==> config.mk <==
export PLATFORM = ihp-sg13g2
export DESIGN_NAME = rx_interrupt_coalesce
export DESIGN_NICKNAME = d
export VERILOG_FILES = /design/src/rtl/rx_interrupt_coalesce.sv
export SDC_FILE = /design/constraint.sdc
export NUM_CORES = 1
export LEC_CHECK = 0
export BUFFER_PORTS_ARGS = -buffer_cell sg13g2_buf_2
export CAP_MARGIN = 15
export CORE_MARGIN = 25
export CORE_UTILIZATION = 58
export DETAILED_ROUTE_END_ITERATION = 6
export PLACE_DENSITY = 0.89
export SYNTH_ARGS = -nofsm -noshare
export SYNTH_HDL_FRONTEND = slang
export SYNTH_SLANG_ARGS = --single-unit
==> constraint.sdc <==
create_clock -name clk -period 3.9 [get_ports clk]
set_clock_uncertainty 0.15 [all_clocks]
set_input_delay 0.195 -clock clk [delete_from_list [all_inputs] [get_ports clk]]
set_output_delay 0.195 -clock clk [all_outputs]
set_load 0.1 [all_outputs]
==> src/rtl/rx_interrupt_coalesce.sv <==
// rx_interrupt_coalesce: per-channel Rx interrupt coalescing with round-robin req/ack arbitration; RX_INTR_MASK_EN adds intr_mask
module rx_interrupt_coalesce #(
    parameter int NUM_CH      = 4,
    parameter int PTR_W       = 64,
    parameter int CNT_W       = 16,
    parameter int TMR_W       = 16,
    parameter int SYNC_STAGES = 2,
    localparam int VW         = NUM_CH > 1 ? $clog2(NUM_CH) : 1
) (
    input  logic                    clk,
    input  logic                    reset_n,
    input  logic [NUM_CH-1:0]       rx_activity,
    input  logic [NUM_CH*PTR_W-1:0] hw_pointer,
    input  logic [NUM_CH*PTR_W-1:0] sw_pointer,
    input  logic [NUM_CH-1:0]       huge_page_status_1,
    input  logic [NUM_CH-1:0]       huge_page_status_2,
    input  logic [CNT_W-1:0]        coal_pkt_thresh,
    input  logic [TMR_W-1:0]        coal_timeout,
    input  logic                    intr_ack,
`ifdef RX_INTR_MASK_EN
    input  logic [NUM_CH-1:0]       intr_mask,
`endif
    output logic                    send_interrupt,
    output logic [VW-1:0]           intr_vector
);
    typedef enum logic [1:0] {WAIT_PAGE, ARMED, ACCUM, FIRE} state_t;
    logic [NUM_CH-1:0] fire_vec, elig;
    logic [VW-1:0]     rr, pick;
    logic [CNT_W-1:0]  thr_eff;
    assign thr_eff = coal_pkt_thresh == '0 ? CNT_W'(1) : coal_pkt_thresh;
    for (genvar c = 0; c < NUM_CH; c++) begin : g_ch
        logic [SYNC_STAGES:0] sh;
        logic                 ev, ptr_ne, ack_c, hit;
        state_t               st;
        logic [CNT_W-1:0]     cnt, cnt_inc;
        logic [TMR_W-1:0]     tmr, tmr_inc;
        assign ptr_ne  = hw_pointer[c*PTR_W +: PTR_W] != sw_pointer[c*PTR_W +: PTR_W];
        assign ack_c   = intr_ack && send_interrupt && intr_vector == VW'(c);
        assign cnt_inc = (ev && cnt != '1) ? cnt + 1'b1 : cnt;
        assign tmr_inc = tmr != '1 ? tmr + 1'b1 : tmr;
        assign hit     = cnt >= thr_eff || (coal_timeout != '0 && tmr == coal_timeout - TMR_W'(1))
                         || (ptr_ne && coal_pkt_thresh <= CNT_W'(1));
        assign fire_vec[c] = st == FIRE;
        always_ff @(posedge clk or negedge reset_n) begin
            if (!reset_n) begin
                sh  <= '0;
                ev  <= 1'b0;
                st  <= WAIT_PAGE;
                cnt <= '0;
                tmr <= '0;
            end else begin
                sh <= {sh[SYNC_STAGES-1:0], rx_activity[c]};
                ev <= sh[SYNC_STAGES-1] & ~sh[SYNC_STAGES];
                case (st)
                    WAIT_PAGE: st <= (huge_page_status_1[c] | huge_page_status_2[c]) ? ARMED : WAIT_PAGE;
                    ARMED: if (ev || ptr_ne) begin
                        st  <= ACCUM;
                        cnt <= CNT_W'(ev);
                        tmr <= '0;
                    end
                    ACCUM: begin
                        st  <= hit ? FIRE : ACCUM;
                        cnt <= cnt_inc;
                        tmr <= tmr_inc;
                    end
                    default: begin
                        st  <= !ack_c ? FIRE : (ev || ptr_ne) ? ACCUM : ARMED;
                        cnt <= ack_c ? CNT_W'(ev) : cnt_inc;
                        tmr <= ack_c ? '0 : tmr_inc;
                    end
                endcase
            end
        end
    end
`ifdef RX_INTR_MASK_EN
    assign elig = fire_vec & ~intr_mask;
`else
    assign elig = fire_vec;
`endif
    // lowest offset from rr wins, so scan offsets from the far end down
    always_comb begin
        pick = rr;
        for (int i = NUM_CH - 1; i >= 0; i--)
            if (elig[(int'(rr) + i) % NUM_CH]) pick = VW'((int'(rr) + i) % NUM_CH);
    end
    always_ff @(posedge clk or negedge reset_n) begin
        if (!reset_n) begin
            send_interrupt <= 1'b0;
            intr_vector    <= '0;
            rr             <= '0;
        end else if (send_interrupt) begin
            if (intr_ack) begin
                send_interrupt <= 1'b0;
                rr             <= VW'((int'(intr_vector) + 1) % NUM_CH);
            end
        end else if (|elig) begin
            send_interrupt <= 1'b1;
            intr_vector    <= pick;
        end
    end
endmodule

# Word-level counts from Yosys, hierarchy flattened
# Cells that the tools add are included.
[word_totals] rom_bits=0 ramBits=0 memories=0 out_inout_bits=3 latchBits=0 inputBits=559 regBits=157 elab_cells=221
[op_classes] n_reduce_logical=46 mul=0 magnitude_cmp=9 n_addsub=13 bitwise_logic=20 mux=75 n_eq_ne=35 div=0 shift=0
[op_table] op="16-bit 2-to-1 mux" n=25
[op_table] op="16-bit case mux with 3 select lines" n=8
[op_table] op="64-bit inequality test" n=4
[op_table] op="16-bit by 1-bit adder with 16-bit output, second input constant" n=8
[op_table] op="16-bit inequality test, second input constant" n=8
[op_table] op="16-bit == test" n=4
[op_table] op="16-bit >= comparator" n=4
[op_table] op="2-bit 2-to-1 mux" n=16
[op_table] op="2-bit case mux with 3 select lines" n=4
[op_table] op="2-bit == test, second input constant" n=10
[op_table] op="1-bit 2-to-1 mux" n=18
[op_table] op="1-bit logical AND" n=17
[op_table] op="16-bit by 1-bit <= comparator with 1-bit output, second input constant" n=1
[op_table] op="16-bit zero test" n=1
[op_table] op="16-bit nonzero test" n=1
[op_table] op="16-bit by 1-bit subtractor with 16-bit output, second input constant" n=1
[op_table] op="1-bit logical OR" n=12
[op_table] op="3-bit by 4-bit < comparator with 1-bit output, second input constant" n=3
[op_table] op="2-bit AND reduction" n=6
[op_table] op="2-bit by 1-bit == test with 1-bit output, second input constant" n=5
[op_table] op="2-bit zero test" n=5
[op_table] op="1-bit inverter" n=9
[op_table] op="1-bit binary-select mux with 2-bit select" n=4
[op_table] op="2-bit inequality test, second input constant" n=4
[op_table] op="8 further kinds" n=20

# Depth between registers and ports, before layout
[depth] ltp_word=10 depth_mapped=12 depth_no_buf=7

# Least setup slack after synthesis
# Ideal clock, no wire load.
[synth_path] path_type="register to register" start="register intr_vector[0]" end="register g_ch[1].cnt[6]" n_path_buf=5 required_ps=3631 setup_slack_ps=2071 period_less_slack_ps=1829 path_stages_with_launch=12 setup_ps=119 arrival_time_ps=1560 cell_sequence="dfrbpq_1 -> buf_2 -> nor2b_1 -> nand4_1 -> nand2_1 -> buf_2 -> o21ai_1 -> buf_2 -> a21oi_1 -> buf_4 -> buf_4 -> nor2_1"
[synth_via] elab_chain_cells=4
[synth_rtl] element="start: declaration" line_no="24" text="output logic [VW-1:0] intr_vector"
[synth_rtl] element="start signal: assignment" line_no="98" text="intr_vector <= pick;"
[synth_rtl] element="2-bit by 1-bit == test with 1-bit output" line_no="38" text="assign ack_c = intr_ack && send_interrupt && intr_vector == VW'(c);"
[synth_rtl] element="1-bit logical AND" line_no="38"
[synth_rtl] element="16-bit 2-to-1 mux" line_no="68" text="cnt <= ack_c ? CNT_W'(ev) : cnt_inc;"
[synth_rtl] element="16-bit case mux with 3 select lines" line_no="54" text="case (st)"
[synth_rtl] element="end signal: assignment" line_no="58" text="cnt <= CNT_W'(ev);"
[synth_rtl] element="end signal: assignment" line_no="63" text="cnt <= cnt_inc;"
[synth_rtl] element="end signal: assignment" line_no="68"
[synth_rtl] element="end: declaration" line_no="35" text="logic [CNT_W-1:0] cnt, cnt_inc;"
# Every way passes these cells.
# A chain may end at the register's enable or synchronous reset.

# Worst setup path after layout
[layout_path] start="input port hw_pointer[81]" end="register g_ch[1].cnt[5]"
[layout_via] elab_chain_cells=4
[layout_rtl] element="start: declaration" line_no="13" text="input logic [NUM_CH*PTR_W-1:0] hw_pointer,"
[layout_rtl] element="64-bit inequality test" line_no="37" text="assign ptr_ne = hw_pointer[c*PTR_W +: PTR_W] != sw_pointer[c*PTR_W +: PTR_W];"
[layout_rtl] element="1-bit logical OR" line_no="56" text="ARMED: if (ev || ptr_ne) begin"
[layout_rtl] element="2-bit inequality test (no line)"
[layout_rtl] element="2-bit AND reduction (no line)"
# Every way passes these cells.

==> flow_summary.json <==
{
  "gp_congestion": 0.722,
  "syn_area_um2": 26500,
  "detail_route.wl_per_cell_um": 35.0,
  "power_density_nw_per_um2": 199,
  "layout_commonest_cell": "buf_2",
  "die_w_um": 264,
  "drv_fanout": 1,
  "design.die.area_um2": 69600,
  "core_area_um2": 45100,
  "p_int_w": 0.00455,
  "grt_max_degree": 17,
  "clockRootBuffer": "buf_8",
  "failed_checks": "fanout limit",
  "min_period_ps": 2200,
  "drtPass1Iterations": 5,
  "cts_setup_buffers": 0,
  "ant_nets": 0,
  "htreeDepth": 5,
  "finalSetupViolCount": 0,
  "diodes": 0,
  "seqPwrFrac": 0.464,
  "cts_buffers": 49,
  "worstPathRequired_ps": 3990,
  "fin_tns_setup_ps": 0,
  "drv_slew": 0,
  "synthCells": 1994,
  "crit_fanout": 8,
  "critPathCaptureType": "flop",
  "drive_above_1_share": 0.254,
  "pwr-share-clk": 0.280,
  "max_slew_margin": 0.794,
  "rows": 56,
  "synth-seq-area-share": 0.290,
  "io_buffers": 561,
  "die_h_um": 264,
  "synth_cell_type_count": 34,
  "maxCapViolCount": 0,
  "status": "finished, violations left",
  "insertion_delay_ps": 370,
  "cts.sink_count": 157,
  "via_per_inst": 6.74,
  "max_freq_mhz": 455,
  "p_sw_w": 0.00178,
  "max-vdd-ir-drop_mv": 4.28,
  "synth-seq-cells": 157,
  "nets": 3019,
  "path_class": "in2reg",
  "grt_usage": 0.158,
  "wl_mm": 86.0,
  "startpoint_type": "primary input",
  "grt_overflow": 0,
  "netlist.top_cell.by_area": "dfrbpq_1",
  "cts_tree": "built",
  "syn_area_per_cell_um2": 13.3,
  "arrival_ps": 2290,
  "grt_pass1_wl_mm": 122,
  "hold_path_class": "reg2reg",
  "final_cell_mix": "buf_2, xnor2_1, nor2_1, dfrbpq_1, o21ai_1",
  "netSwitchingFraction": 0.281,
  "path_clk_slew_ps": 20,
  "rsz0062_at_grt": "false",
  "grt_pass1_vias": 15700,
  "start_util": 0.587,
  "clock_path_buffers": 3,
  "comb_power_share": 0.256,
  "synthesis.nets": 2553,
  "drc": 0,
  "hold_viol_final": 0,
  "dp_slack_ps": 1390,
  "p_leak_nw": 1070,
  "setup_slack_ps": 1700,
  "yosysTopAreaCellShare": 0.290,
  "fillCellCount": 2053,
  "synth_area_leaders": "dfrbpq_1, xnor2_1, xor2_1",
  "n_tap_cell": 0,
  "vias": 16600,
  "area_growth_syn_to_layout_pct": 19.9,
  "synth_ff_type": "dfrbpq_1",
  "drtIter0Drc": 1517,
  "fin_crit_sh": 0.564,
  "yosys_warnings": 1,
  "io_pins": 562,
  "worstMarginPinSlew_ps": 517,
  "antenna_found_initial": 0,
  "dpl.hpwl_mm": 72.7
}
-- cell usage after synthesis, drive strengths merged (40+ instances only) --
master and count:
buf 232, a21o 40, a221oi 41, nand2 126, a21oi 104, xnor2 252, nor2 163, inv 108
o21ai 145, xor2 107, nor3 58, nand4 93, nor4 59, dfrbpq 157, nand3 68, and2 42
-- flip-flops by register name, indices dropped and copies added, names as in the netlist --
register and flops:
g_ch.st 8, rr 2, g_ch.cnt 64, g_ch.sh 12, g_ch.tmr 64, intr_vector 2
send_interrupt 1, g_ch.ev 4
-- what timing repair did --
action | in CTS | in global routing
endpoints found under the setup margin | 0 | 0
hold buffers | 6 | 0
endpoints found under the hold margin | 7 | 0
gates resized for setup | 0 | 0
-- critical path, cell delays in order --
cell and delay (ps):
buf_2 60, xnor2_1 150, nand4_1 150, nor4_1 250
nand4_1 350, o21ai_1 420, a21oi_1 300, buf_1 200
buf_1 140, nor2_1 70
-- power by group through the flow --
stage	combinational [W]	clock (W)	sequential, W
5_1_grt	0.00177	0.00186	0.00297
4_1_cts	0.00159	0.00178	0.00292
6_report	0.00162	0.00177	0.00293
3_5_place_dp	0.00157	0	0.00294
3_3_place_gp	0.00150	0	0.00292
2_1_floorplan	0.00133	0	0.00274
-- cells by family after synthesis --
logic type	after synthesis	synth area share
mux	11	0.00753
flops	157	0.290
compound gates	369	0.143
simple gates	758	0.264
xor+xnor	359	0.197
buf+inv	340	0.0983
-- routing by layer --
metal   wire, um  up-vias  share of wire  track usage
Metal2     39900     7659           0.46        0.378
Metal3     36700     1085           0.43        0.239
Metal1         -     7778              -            -
Metal4      8700       61           0.10       0.0272
Metal5       751        -         0.0087      0.00359
-- path summary, 6_finish.rpt --
check	from	end	slack (ps)	cells past startpoint
setup / recovery	hw_pointer[81]	g_ch[1].cnt[5]	1700	10
hold / removal	g_ch[1].sh[0]	g_ch[1].sh[1]	40	0
setup reg to reg	g_ch[2].tmr[0]	g_ch[2].tmr[6]	1740	8
hold reg to reg	g_ch[1].sh[0]	g_ch[1].sh[1]	40	0
max in group asynchronous	reset_n	g_ch[0].cnt[6]	2690	5
min in group asynchronous	reset_n	g_ch[3].tmr[14]	60	2
-- layout make-up --
type                            instances  area (um^2)  share of cell area
Multi-Input combinational cell       1497        16200               0.510
Sequential cell                       157         7690               0.242
Timing Repair Buffer                  647         5770               0.182
Clock buffer                           49         1500              0.0473
Inverter                              108          588              0.0185
Clock inverter                          3         16.3            0.000514
-- stage by stage --
stage                     power (W)   util  hold WS (ps)  cells  instance area [um^2]
after detailed placement    0.00451  0.668          34.8   2403                 30100
after CTS                   0.00629  0.704          34.9   2461                 31800
after global placement      0.00442  0.668          34.5   2403                 30100
final                       0.00633  0.704          41.0   2461                 31800
after floorplan             0.00407      -          33.6   1994                 26500
after global routing        0.00659  0.704          43.3   2461                 31800
(Power assumes the default switching activity.)
